**src/rtl/rd53_to_pkg.sv**
```systemverilog
// Shared types and sizing for the RD53 TO time-over-threshold counter.
// Pure declarations: no latency, no flow control.
// Consumers import rd53_to_pkg::* to pick up the FSM encoding and default widths.
package rd53_to_pkg;

    localparam int TOT_W_DEF = 4;
    localparam int LOST_W    = 8;

    typedef enum logic [1:0] {
        IDLE     = 2'd0,
        COUNT    = 2'd1,
        WAIT_LOW = 2'd2
    } state_t;

endpackage

```
**src/rtl/rd53_to_hit_sync.sv**
```systemverilog
// Decodes the TO discriminator pair into a raw hit and synchronizes it into CLK.
// Latency: SYNC_STAGES cycles from raw hit to hit_s; no backpressure (free-running).
// primed rises once every stage holds a post-reset sample, so hit_s is trustworthy.
module rd53_to_hit_sync #(
    parameter int SYNC_STAGES = 2
) (
    input  logic clk,
    input  logic rst,
    input  logic voutp,
    input  logic voutn,
    output logic hit_s,
    output logic primed
);

    // SYNC_STAGES must be 2 or 3; a single stage would leave no metastability margin.
    logic [SYNC_STAGES-1:0] sync_q;
    logic [SYNC_STAGES-1:0] fill_q;
    logic                   hit_raw;

    // Equal inputs (both high or both low) are a non-hit.
    assign hit_raw = voutp & ~voutn;

    always_ff @(posedge clk or posedge rst) begin
        if (rst) begin
            sync_q <= '0;
            fill_q <= '0;
        end else begin
            sync_q <= {sync_q[SYNC_STAGES-2:0], hit_raw};
            fill_q <= {fill_q[SYNC_STAGES-2:0], 1'b1};
        end
    end

    assign hit_s  = sync_q[SYNC_STAGES-1];
    assign primed = fill_q[SYNC_STAGES-1];

endmodule

```
**src/rtl/rd53_to_tot_counter.sv**
```systemverilog
// Measures ToT of the synchronized TO hit and offers it through a one-word valid/ready buffer.
// Latency: TOT_VALID rises 1 cycle after the first low cycle of hit_s (SYNC_STAGES+1 after raw fall).
// Backpressure: a full, undrained buffer drops the new word and bumps LOST_CNT; optional HIT_OR via RD53_TO_HITOR_EN.
module rd53_to_tot_counter
    import rd53_to_pkg::*;
#(
    parameter int TOT_W       = TOT_W_DEF,
    parameter int SYNC_STAGES = 2
) (
    input  logic              CLK,
    input  logic              RESET,
    input  logic              VOUTP_TO,
    input  logic              VOUTN_TO,
    input  logic              PIX_EN,
    output logic [TOT_W-1:0]  TOT,
    output logic              TOT_VALID,
    input  logic              TOT_READY,
    output logic [LOST_W-1:0] LOST_CNT
`ifdef RD53_TO_HITOR_EN
    ,
    output logic              HIT_OR
`endif
);

    localparam logic [TOT_W-1:0]  CNT_MAX  = '1;
    localparam logic [LOST_W-1:0] LOST_MAX = '1;

    logic             hit_s;
    logic             sync_primed;
    logic             fresh;
    state_t           state;
    state_t           state_nxt;
    logic [TOT_W-1:0] cnt;
    logic [TOT_W-1:0] cnt_nxt;
    logic             deliver;
    logic             buf_free;

    rd53_to_hit_sync #(
        .SYNC_STAGES(SYNC_STAGES)
    ) u_hit_sync (
        .clk    (CLK),
        .rst    (RESET),
        .voutp  (VOUTP_TO),
        .voutn  (VOUTN_TO),
        .hit_s  (hit_s),
        .primed (sync_primed)
    );

    // fresh covers the first trustworthy hit_s sample after reset: a hit already
    // high at that point started before release and must not be measured.
    always_ff @(posedge CLK or posedge RESET) begin
        if (RESET) begin
            fresh <= 1'b1;
        end else if (sync_primed) begin
            fresh <= 1'b0;
        end
    end

    always_ff @(posedge CLK or posedge RESET) begin
        if (RESET) begin
            state <= IDLE;
            cnt   <= '0;
        end else begin
            state <= state_nxt;
            cnt   <= cnt_nxt;
        end
    end

    always_comb begin
        state_nxt = state;
        cnt_nxt   = cnt;
        deliver   = 1'b0;
        case (state)
            IDLE: begin
                if (hit_s) begin
                    if (PIX_EN && !fresh) begin
                        cnt_nxt   = TOT_W'(1);
                        state_nxt = COUNT;
                    end else begin
                        state_nxt = WAIT_LOW;
                    end
                end
            end
            COUNT: begin
                if (!PIX_EN) begin
                    cnt_nxt   = '0;
                    state_nxt = WAIT_LOW;
                end else if (hit_s) begin
                    if (cnt != CNT_MAX) begin
                        cnt_nxt = cnt + TOT_W'(1);
                    end
                end else begin
                    deliver   = 1'b1;
                    state_nxt = IDLE;
                end
            end
            WAIT_LOW: begin
                if (!hit_s) begin
                    state_nxt = IDLE;
                end
            end
            default: begin
                state_nxt = IDLE;
            end
        endcase
    end

    // The buffer accepts a new word when empty or when it drains on this same edge.
    assign buf_free = !TOT_VALID || TOT_READY;

    always_ff @(posedge CLK or posedge RESET) begin
        if (RESET) begin
            TOT       <= '0;
            TOT_VALID <= 1'b0;
            LOST_CNT  <= '0;
        end else begin
            if (deliver && buf_free) begin
                TOT       <= cnt;
                TOT_VALID <= 1'b1;
            end else begin
                if (TOT_VALID && TOT_READY) begin
                    TOT_VALID <= 1'b0;
                end
                if (deliver && (LOST_CNT != LOST_MAX)) begin
                    LOST_CNT <= LOST_CNT + LOST_W'(1);
                end
            end
        end
    end

`ifdef RD53_TO_HITOR_EN
    always_ff @(posedge CLK or posedge RESET) begin
        if (RESET) begin
            HIT_OR <= 1'b0;
        end else begin
            HIT_OR <= hit_s & PIX_EN;
        end
    end
`endif

endmodule
```
**config.mk**
```make
export PLATFORM = ihp-sg13g2
export DESIGN_NAME = rd53_to_tot_counter
export DESIGN_NICKNAME = d
export VERILOG_FILES = /design/src/rtl/rd53_to_pkg.sv /design/src/rtl/rd53_to_hit_sync.sv /design/src/rtl/rd53_to_tot_counter.sv
export SDC_FILE = /design/constraint.sdc
export NUM_CORES = 1
export LEC_CHECK = 0
export CORE_MARGIN = 20
export CORE_UTILIZATION = 46
export CTS_CLUSTER_DIAMETER = 40
export DETAILED_ROUTE_END_ITERATION = 10
export DONT_BUFFER_PORTS = 1
export GPL_TIMING_DRIVEN = 0
export PLACE_DENSITY = 0.74
export SYNTH_ARGS = -nofsm -noshare
export SYNTH_HDL_FRONTEND = slang
export SYNTH_HIERARCHICAL = 1
export SYNTH_SLANG_ARGS = --single-unit
export TNS_END_PERCENT = 1
```
**constraint.sdc**
```tcl
create_clock -name CLK -period 1 [get_ports CLK]
set_input_delay 0.2 -clock CLK [delete_from_list [all_inputs] [get_ports CLK]]
set_output_delay 0.2 -clock CLK [all_outputs]
set_load 0.05 [all_outputs]
```
==> run metrics, run 1 <==
RSZ-0062 raised after global routing=yes; crit path kind=reg -> reg; final hold violations=0; Seq/Total Area, Yosys=0.607; Leak=123 nW; violated checks=setup timing; Max stage delay on crit path=0.30 ns; fin util=0.538; CP Launch Type=flip-flop; simple-gate share of the synthesized area=0.211; number of buffers created by CTS=5; Clock Skew=0.00567 ns; num tapcells=0; FF+latch count, synth=24; CTS tree=built; CP cell instances=nand4_1 -> nor4_2 -> buf_2 -> and4_1 -> nor2_1; Max Freq=0.892 GHz; largest family of logic cells by synthesized area=simple AND/OR/NAND/NOR gates; crit end category=flip-flop; Min Hold Slack=0.0422 ns; TritonCTS sink count=24; vias per inst=6.49; total gr overflow=0; net switching power=378 µW; layout cell share with drive strength beyond 1=0.232; H-tree lvl count=2; fin nets=117; synth warn=4; die span in y=105 µm; initial core utilization=0.498; Place WS=-0.228 ns; Power, Total=1.96 mW; worst vdd ir=5.39 mV; Syn Nets=103; filler cell count=209; Ports=19; Core Box Area=3890 µm²; max cap viols=0; hold path cells=1; Logic pwr share=0.049; Port Buffers=0; clock network fraction of total power=0.167; worst reg-to-reg path cell count=5; switching share of power=0.194; Worst-Margin Slew=0.245 ns; All-Layer GR Usage=0.0400; Routed Wire Length=2970 µm; vias in the first global route=735; reg-to-reg critical path startpoint=LOST_CNT[2]$_DFFE_PP0P_; fin. max-slew vios=0; Slew HR=0.902; CP Max Fanout=5; crit path DAT=1.21 ns; max-fanout violation count=0; Pre-Repair DR Iteration Count=4; clock root buffer=buf_2; Clock transition at path regs=0.07 ns; via count=727; Power Density=934 nW/µm²; Int Pwr=1.58 mW; compound-gate portion of the synthesized area=0.0814; commonest cells after routing, fill and taps aside=dfrbpq_1 (14), dfrbpq_2 (10), buf_1 (9); initial antenna violation count=0; first-pass GRT wire length=4650 µm; Cells after Synth=97; slowest cell on the critical path=dfrbpq_2; post-synth cell types=23; Final Critical Period=1.12 ns; Hold EP=u_hit_sync/sync_q[0]$_DFF_PP0_; min-delay src=VOUTN_TO; worst path required time=1.08 ns; most common cell after layout, fill and taps aside=dfrbpq_1; post-route insts no fill=112; Worst-Skew Late Latency=0.20 ns; multiplexer share of the synthesized area=0.0768; r2r endpoint=LOST_CNT[5]$_DFFE_PP0P_; drt initial violations=41; post-detailed-route count of antenna-violating nets=0; Die Wd=105 µm; hold_buf cts=0; flop-to-flop setup slack=-0.12 ns; Syn Area/Cell=20.0 µm²; sequential share of power=0.784; CTS max path bufs=2; Die ar.=11000 µm²; # DRC=0; worst min path class=in -> reg; DR WL/cell=26.5 µm; DP HPWL=2110 µm; ANT cells=0; final setup vio count=7; xor/xnor share of the synthesized area=0; DP Cell Count=100; GP Congestion=0.489; Area Growth Syn to Fin=8.05%; pin count of the biggest net entering global routing=9; worst setup margin=-0.122 ns; # rows=16; outcome=complete, but fails checks; Tcrit/Tclk final=1.12; Mapped Area=1940 µm²
==> worst max-delay path, delay by kind of cell (launching register included) <==
family | cells | cell delay, ns
AND/OR/NAND/NOR | 4 | 0.58
flip-flops | 1 | 0.30
buffers and inverters | 1 | 0.14
==> sequential cells by signal, indices dropped and copies added (netlist names) <==
name,flops
LOST_CNT,8
TOT,4
cnt,4
state,2
u_hit_sync/fill_q,2
u_hit_sync/sync_q,2
TOT_VALID,1
fresh,1
==> how the worst max path moves through the flow <==
stage / endpoint / depth (start not counted) / startpoint
2_1_floorplan: LOST_CNT[6]$_DFFE_PP0P_ / 4 / LOST_CNT[3]$_DFFE_PP0P_
3_3_place_gp: LOST_CNT[6]$_DFFE_PP0P_ / 4 / LOST_CNT[3]$_DFFE_PP0P_
3_5_place_dp: LOST_CNT[6]$_DFFE_PP0P_ / 4 / LOST_CNT[3]$_DFFE_PP0P_
4_1_cts: LOST_CNT[6]$_DFFE_PP0P_ / 4 / LOST_CNT[0]$_DFFE_PP0P_
5_1_grt: LOST_CNT[5]$_DFFE_PP0P_ / 5 / LOST_CNT[2]$_DFFE_PP0P_
6_report: LOST_CNT[5]$_DFFE_PP0P_ / 5 / LOST_CNT[2]$_DFFE_PP0P_
==> metrics by stage <==
step	cell area [µm²]	setup TNS, ns
after global routing	2090	-0.918
after detailed placement	1970	-0.884
after global placement	1950	-0.747
after CTS	2080	-0.616
final	2090	-0.551
after floorplan	1950	-0.144
==> per-layer routing <==
| layer | routed length [µm] | part of all wire | track usage | vias to the layer above |
|---|---|---|---|---|
| Metal2 | 1620 | 0.54 | 0.103 | 324 |
| Metal3 | 1280 | 0.43 | 0.0624 | 17 |
| Metal4 | 69 | 0.023 | 0 | 0 |
| Metal1 | - | - | - | 386 |
| Metal5 | 0 | 0 | 0 | - |
==> synthesized netlist by cell type <==
library cell   n  share of area
dfrbpq_1      24           0.61
nand2_1        7          0.026
o21ai_1        7          0.033
inv_1          6          0.017
mux2_1         6          0.056
nand2b_1       6          0.028
a21oi_1        5          0.023
nand3_1        5          0.023
nand4_1        5          0.028
nor2_1         4          0.015
and3_1         3          0.020
nor2b_1        3          0.014
or2_1          3          0.014
a22oi_1        2          0.011
mux2_2         2          0.021
nor3_2         2          0.017
a21o_1         1         0.0066
a221oi_1       1         0.0075
and4_1         1         0.0075
buf_1          1         0.0037
nor2b_2        1         0.0066
nor4_2         1          0.011
tiehi          1         0.0037
==> what timing repair did <==
action                                  in CTS  in global routing
endpoints found under the setup margin       8                 11
setup buffers                                4                  0
pin swaps                                    6                  5
cloned                                       0                  0
resized for setup                            6                  4
==> logic make-up (layout without fill, tap and decap cells) <==
family	after synthesis	after routing
other cells	1	1
simple gates	41	41
mux	8	8
flops	24	24
buf+inv	7	22
compound gates	16	16
==> power by group through the flow <==
stage / combinational, mW / sequential, mW / clock, mW
6_report: 0.0952 / 1.53 / 0.326
5_1_grt: 0.108 / 1.54 / 0.383
4_1_cts: 0.0940 / 1.54 / 0.339
3_5_place_dp: 0.0928 / 1.56 / 0
3_3_place_gp: 0.0851 / 1.55 / 0
2_1_floorplan: 0.0763 / 1.54 / 0
==> area by class of cell <==
| class | instances | area (µm²) | area share |
|---|---|---|---|
| timing repair buffer | 7 | 54.4 | 0.0260 |
| clock buffer | 8 | 67.1 | 0.0321 |
| inverter | 6 | 32.7 | 0.0156 |
| buffer | 1 | 7.26 | 0.00347 |
| multi-input combinational | 65 | 731 | 0.349 |
| sequential | 24 | 1190 | 0.570 |
| tie | 1 | 7.26 | 0.00347 |
(Power assumes the default switching activity.)
==> inputs of run 2 (changes only) <==
--- a/config.mk
+++ b/config.mk
@@ -6,4 +6,5 @@
 export NUM_CORES = 1
 export LEC_CHECK = 0
+export CAP_MARGIN = 40
 export CORE_MARGIN = 20
 export CORE_UTILIZATION = 46
==> constraint.sdc (replaced) <==
create_clock -name CLK -period 1 [get_ports CLK]
set_input_delay 0.2 -clock CLK [delete_from_list [all_inputs] [get_ports CLK]]
set_output_delay 0.2 -clock CLK [all_outputs]
set_load 0.005 [all_outputs]
==> run metrics, run 2 (synthesis gave the netlist of run 1 again) <==
GR Util Metal2=0.108 (+0.00542); CP cell instances=nand4_1 -> nor4_2 -> and3_1 -> mux2_1; Max stage delay on crit path=0.23 ns (-0.07 ns); final hold violations=0 (unchanged); hold_buf cts=0 (unchanged); H-tree lvl count=2 (unchanged); Ports=19 (unchanged); Die ar.=11000 µm² (unchanged); Worst-Margin Slew=0.243 ns (-0.00143 ns); DP Cell Count=100 (unchanged); Power, Total=1.87 mW (-4.5%); # DRC=0 (unchanged); worst path required time=1.10 ns (+0.02 ns); GR Util Metal3=0.0587 (-0.00367); Slew HR=0.903 (about the same); Port Buffers=0 (unchanged); GP Congestion=0.506 (+3.5%); ANT cells=0 (unchanged); Metal4 Resource Use GR=0 (unchanged); total gr overflow=0 (unchanged); # rows=16 (unchanged); Routed Metal2 length=1620 µm (+0.37%); outcome=complete, but fails checks; die span in y=105 µm (unchanged); Die Wd=105 µm (unchanged); CTS tree=built; register area=1190 µm² (-0.30%); drt initial violations=45 (+9.8%); final setup vio count=2 (-5); GRT Max-Usage Layer=Metal2; Power Density=898 nW/µm² (-3.8%); TritonCTS sink count=24 (unchanged); violated checks=setup timing; CP Max Fanout=6 (+1); crit path DAT=1.10 ns (-0.11 ns); Area Growth Syn to Fin=7.30%; worst vdd ir=7.95 mV (+47%); Int Pwr=1.58 mW (about the same); Logic pwr share=0.051 (+0.002); wire length on Metal4=41 µm (-41%); clock network fraction of total power=0.172 (+0.005); clock root buffer=buf_2; DP HPWL=2080 µm (-1.4%); Detail Route Metal3 WL=1190 µm (-7.3%); Tcrit/Tclk final=1.00 (-0.120); max reg flops=8 (unchanged); Final Critical Period=1.00 ns (-0.120 ns); RSZ-0062 raised after global routing=yes; Max Freq=0.998 GHz (+12%); crit path kind=reg -> reg; number of buffers created by CTS=5 (unchanged); CTS max path bufs=2 (unchanged); Largest Register=LOST_CNT; Routed Wire Length=2850 µm (-3.9%); Clock Skew=0.00935 ns (+0.00368 ns); layout cell share with drive strength beyond 1=0.198 (-0.0339); Clock transition at path regs=0.07 ns (about the same); worst setup margin=-0.00183 ns (+0.120 ns); Worst-Skew Late Latency=0.20 ns (about the same); Core Box Area=3890 µm² (unchanged); Leak=122 nW (-0.32%); DR WL/cell=25.7 µm (-3.0%); post-route insts no fill=111 (-0.89%); initial antenna violation count=0 (unchanged); switching share of power=0.155 (-0.0386); area of the multi-input gates=731 µm² (unchanged); max-fanout violation count=0 (unchanged); worst min path class=in -> reg; slowest cell on the critical path=dfrbpq_2; fin. max-slew vios=0 (unchanged); Regs by FF count=LOST_CNT: 8 flops, TOT: 4 flops, cnt: 4 flops; net switching power=290 µW (-24%); filler cell count=213 (+1.9%); initial core utilization=0.498 (unchanged); sequential share of power=0.777 (-0.007); pin count of the biggest net entering global routing=9 (unchanged); fin nets=116 (-0.85%); post-detailed-route count of antenna-violating nets=0 (unchanged); commonest cells after routing, fill and taps aside=dfrbpq_1 (16), buf_1 (10), dfrbpq_2 (8); vias per inst=6.07 (-6.5%); CP Buf/Inv Count=0 (-1); cell family with most CP delay=simple AND/OR/NAND/NOR gates; first-pass GRT wire length=4510 µm (-3.1%); All-Layer GR Usage=0.0401 (+0.0000963); max cap viols=0 (unchanged); TNS Setup=-0.00325 ns (+0.548 ns); Place WS=-0.170 ns (+0.0577 ns); via count=674 (-7.3%); most common cell after layout, fill and taps aside=dfrbpq_1; crit end category=flip-flop; vias in the first global route=704 (-4.2%); fin util=0.535 (-0.00373); num tapcells=0 (unchanged); CP Launch Type=flip-flop; Pre-Repair DR Iteration Count=4 (unchanged)
run 2: worst reg2reg max path, delay by kind of cell (launching register included):
| family | cells | stage delay, ns |
|---|---|---|
| muxes | 1 | 0.16 |
| DFF | 1 | 0.23 |
| and+or+nand+nor | 3 | 0.50 |
run 2: area by class of cell:
class	instances	share of cell area
Buffer	1	0.00349
Clock buffer	8	0.0323
Inverter	6	0.0157
Multi-Input combinational cell	65	0.352
Sequential cell	24	0.572
Tie cell	1	0.00349
Timing Repair Buffer	6	0.0209
run 2: power groups by stage:
| stage | Clock, mW | Sequential [mW] | Combinational, mW |
|---|---|---|---|
| after floorplan | 0 | 1.46 | 0.0765 |
| after global placement | 0 | 1.47 | 0.0856 |
| after detailed placement | 0 | 1.48 | 0.0917 |
| after CTS | 0.335 | 1.45 | 0.0938 |
| after global routing | 0.366 | 1.46 | 0.112 |
| final | 0.321 | 1.45 | 0.0958 |
run 2: worst paths after layout:
check,startpoint,to,slack [ns],cells after the start
worst min register to register,u_hit_sync/fill_q[0]$_DFF_PP0_,u_hit_sync/fill_q[1]$_DFF_PP0_,0.20,0
max in group asynchronous,RESET,LOST_CNT[2]$_DFFE_PP0P_,0.40,3
worst max-delay path,LOST_CNT[1]$_DFFE_PP0P_,LOST_CNT[6]$_DFFE_PP0P_,-0.002,4
min in group asynchronous,RESET,u_hit_sync/sync_q[1]$_DFF_PP0_,0.20,1
worst max register to register,LOST_CNT[1]$_DFFE_PP0P_,LOST_CNT[6]$_DFFE_PP0P_,-0.002,4
worst min-delay path,VOUTN_TO,u_hit_sync/sync_q[0]$_DFF_PP0_,0.04,1
run 2: timing repair:
item / 4_1_cts / 5_1_grt
hold endpoints to repair: 0 / 0
resized for setup: 2 / 5
pin swaps: 2 / 1
setup buffers: 3 / 0
setup endpoints to repair: 6 / 9
run 2: through the flow:
| stage | hold slack [ns] | area (µm²) |
|---|---|---|
| after CTS | 0.0279 | 2060 |
| after global placement | 0.186 | 1950 |
| after floorplan | 0.184 | 1950 |
| after detailed placement | 0.188 | 1970 |
| final | 0.0411 | 2080 |
| after global routing | 0.00534 | 2080 |
run 2: per-layer routing:
metal,vias to the layer above,part of all wire
Metal1,386,-
Metal2,282,0.57
Metal3,6,0.42
Metal4,0,0.014
Metal5,-,0
==> inputs of run 3 (changes only) <==
- TNS_END_PERCENT: 1 -> 50
==> run metrics, run 3 (synthesis gave the netlist of run 1 again) <==
first-pass GRT wire length=4540 µm (+0.64%); crit path kind=reg -> reg; crit path DAT=1.13 ns (+0.03 ns); Largest Register=LOST_CNT; worst path required time=1.10 ns (about the same); max reg flops=8 (unchanged); Final Critical Period=1.03 ns (+0.0275 ns); violated checks=setup timing; Min Hold Slack=0.0396 ns (-0.00145 ns); CP Max Fanout=6 (unchanged); CTS tree=built; outcome=complete, but fails checks; number of buffers created by CTS=5 (unchanged); slowest cell on the critical path=dfrbpq_2; Worst-Margin Slew=0.256 ns (+0.0126 ns); final hold violations=0 (unchanged); GP Congestion=0.506 (unchanged); # DRC=0 (unchanged); die span in y=105 µm (unchanged); worst setup margin=-0.0293 ns (-0.0275 ns); filler cell count=213 (unchanged); cell family with most CP delay=simple AND/OR/NAND/NOR gates; total gr overflow=0 (unchanged); layout cell share with drive strength beyond 1=0.190 (-0.00854); Max stage delay on crit path=0.24 ns (about the same); Max Freq=0.972 GHz (-2.7%); max cap viols=0 (unchanged); hold path cells=1 (unchanged); H-tree lvl count=2 (unchanged); Area Growth Syn to Fin=8.99%; initial core utilization=0.498 (unchanged); fin nets=121 (+4.3%); num tapcells=0 (unchanged); CP Buf/Inv Count=0 (unchanged); vias in the first global route=706 (+0.28%); vias per inst=6.10 (+0.52%); hold_buf cts=0 (unchanged); register area=1190 µm² (-0.15%); worst min path class=in -> reg; CTS max path bufs=2 (unchanged); most common cell after layout, fill and taps aside=dfrbpq_1; Die Wd=105 µm (unchanged); Levels on crit path=4 (unchanged); initial antenna violation count=0 (unchanged); max-fanout violation count=0 (unchanged); worst vdd ir=7.97 mV (+0.21%); Power Density=884 nW/µm² (-1.5%); worst reg-to-reg path cell count=4 (unchanged); Regs by FF count=LOST_CNT: 8 flops, TOT: 4 flops, cnt: 4 flops; area of the multi-input gates=726 µm² (-0.74%); DR WL/cell=25.7 µm (+0.15%); pin count of the biggest net entering global routing=9 (unchanged); commonest cells after routing, fill and taps aside=dfrbpq_1 (17), buf_1 (13); All-Layer GR Usage=0.0405 (+0.000385); Die ar.=11000 µm² (unchanged); Place WS=-0.170 ns (unchanged); Clock transition at path regs=0.07 ns (about the same); fin. max-slew vios=0 (unchanged); TritonCTS sink count=24 (unchanged); via count=708 (+5.0%); Worst-Skew Late Latency=0.20 ns (about the same); crit end category=flip-flop; final setup vio count=2 (unchanged); DP HPWL=2080 µm (unchanged); CP Launch Type=flip-flop; post-detailed-route count of antenna-violating nets=0 (unchanged); Routed Wire Length=2980 µm (+4.7%); # rows=16 (unchanged); Tcrit/Tclk final=1.03 (+0.0275); clock root buffer=buf_2; Clock Skew=0.00951 ns (+0.000165 ns); drt initial violations=53 (+18%); Core Box Area=3890 µm² (unchanged); CP cell instances=nand4_1 -> nor4_2 -> and3_1 -> mux2_1; RSZ-0062 raised after global routing=yes; ANT cells=0 (unchanged); Port Buffers=0 (unchanged); Pre-Repair DR Iteration Count=4 (unchanged); Slew HR=0.898 (-0.00503); Ports=19 (unchanged); Leak=120 nW (-1.5%)
-- run 3: final cells by class --
cell class / count / area share
Multi-Input combinational cell: 65 / 0.344
Timing Repair Buffer: 11 / 0.0395
Tie cell: 1 / 0.00344
Sequential cell: 24 / 0.563
Clock buffer: 8 / 0.0318
Inverter: 6 / 0.0155
Buffer: 1 / 0.00344
-- run 3: metrics by stage --
step	util	cell area, µm²	total power [mW]	instances	TNS (ns)
floorplan	-	1950	1.53	97	-0.0210
global placement	0.500	1950	1.56	97	-0.228
detailed placement	0.506	1970	1.57	100	-0.431
CTS	0.534	2080	1.88	113	-0.0518
global route	0.543	2110	1.94	116	-0.415
finish	0.543	2110	1.87	116	-0.0394
-- run 3: routing by layer --
metal | track usage | wire (µm)
Metal4 | 0 | 21
Metal5 | 0 | 0
Metal2 | 0.110 | 1710
Metal3 | 0.0587 | 1250
-- run 3: timing repair --
item	in CTS	in global routing
setup buffers	5	3
pin swaps	3	4
endpoints found under the setup margin	6	9
gates resized for setup	3	4
-- run 3: final timing paths --
kind	endpoint	start	slack, ns
min in group asynchronous	u_hit_sync/sync_q[1]$_DFF_PP0_	RESET	0.19
max in group asynchronous	LOST_CNT[2]$_DFFE_PP0P_	RESET	0.40
min reg2reg	u_hit_sync/fill_q[1]$_DFF_PP0_	u_hit_sync/fill_q[0]$_DFF_PP0_	0.21
max reg2reg	LOST_CNT[6]$_DFFE_PP0P_	LOST_CNT[1]$_DFFE_PP0P_	-0.03
min	u_hit_sync/sync_q[0]$_DFF_PP0_	VOUTN_TO	0.04
max	LOST_CNT[6]$_DFFE_PP0P_	LOST_CNT[1]$_DFFE_PP0P_	-0.03
-- run 3: power by group --
| part | switching (mW) | internal (mW) |
|---|---|---|
| Combinational | 0.0476 | 0.0467 |
| Sequential | 0.0530 | 1.40 |
| Clock | 0.190 | 0.133 |
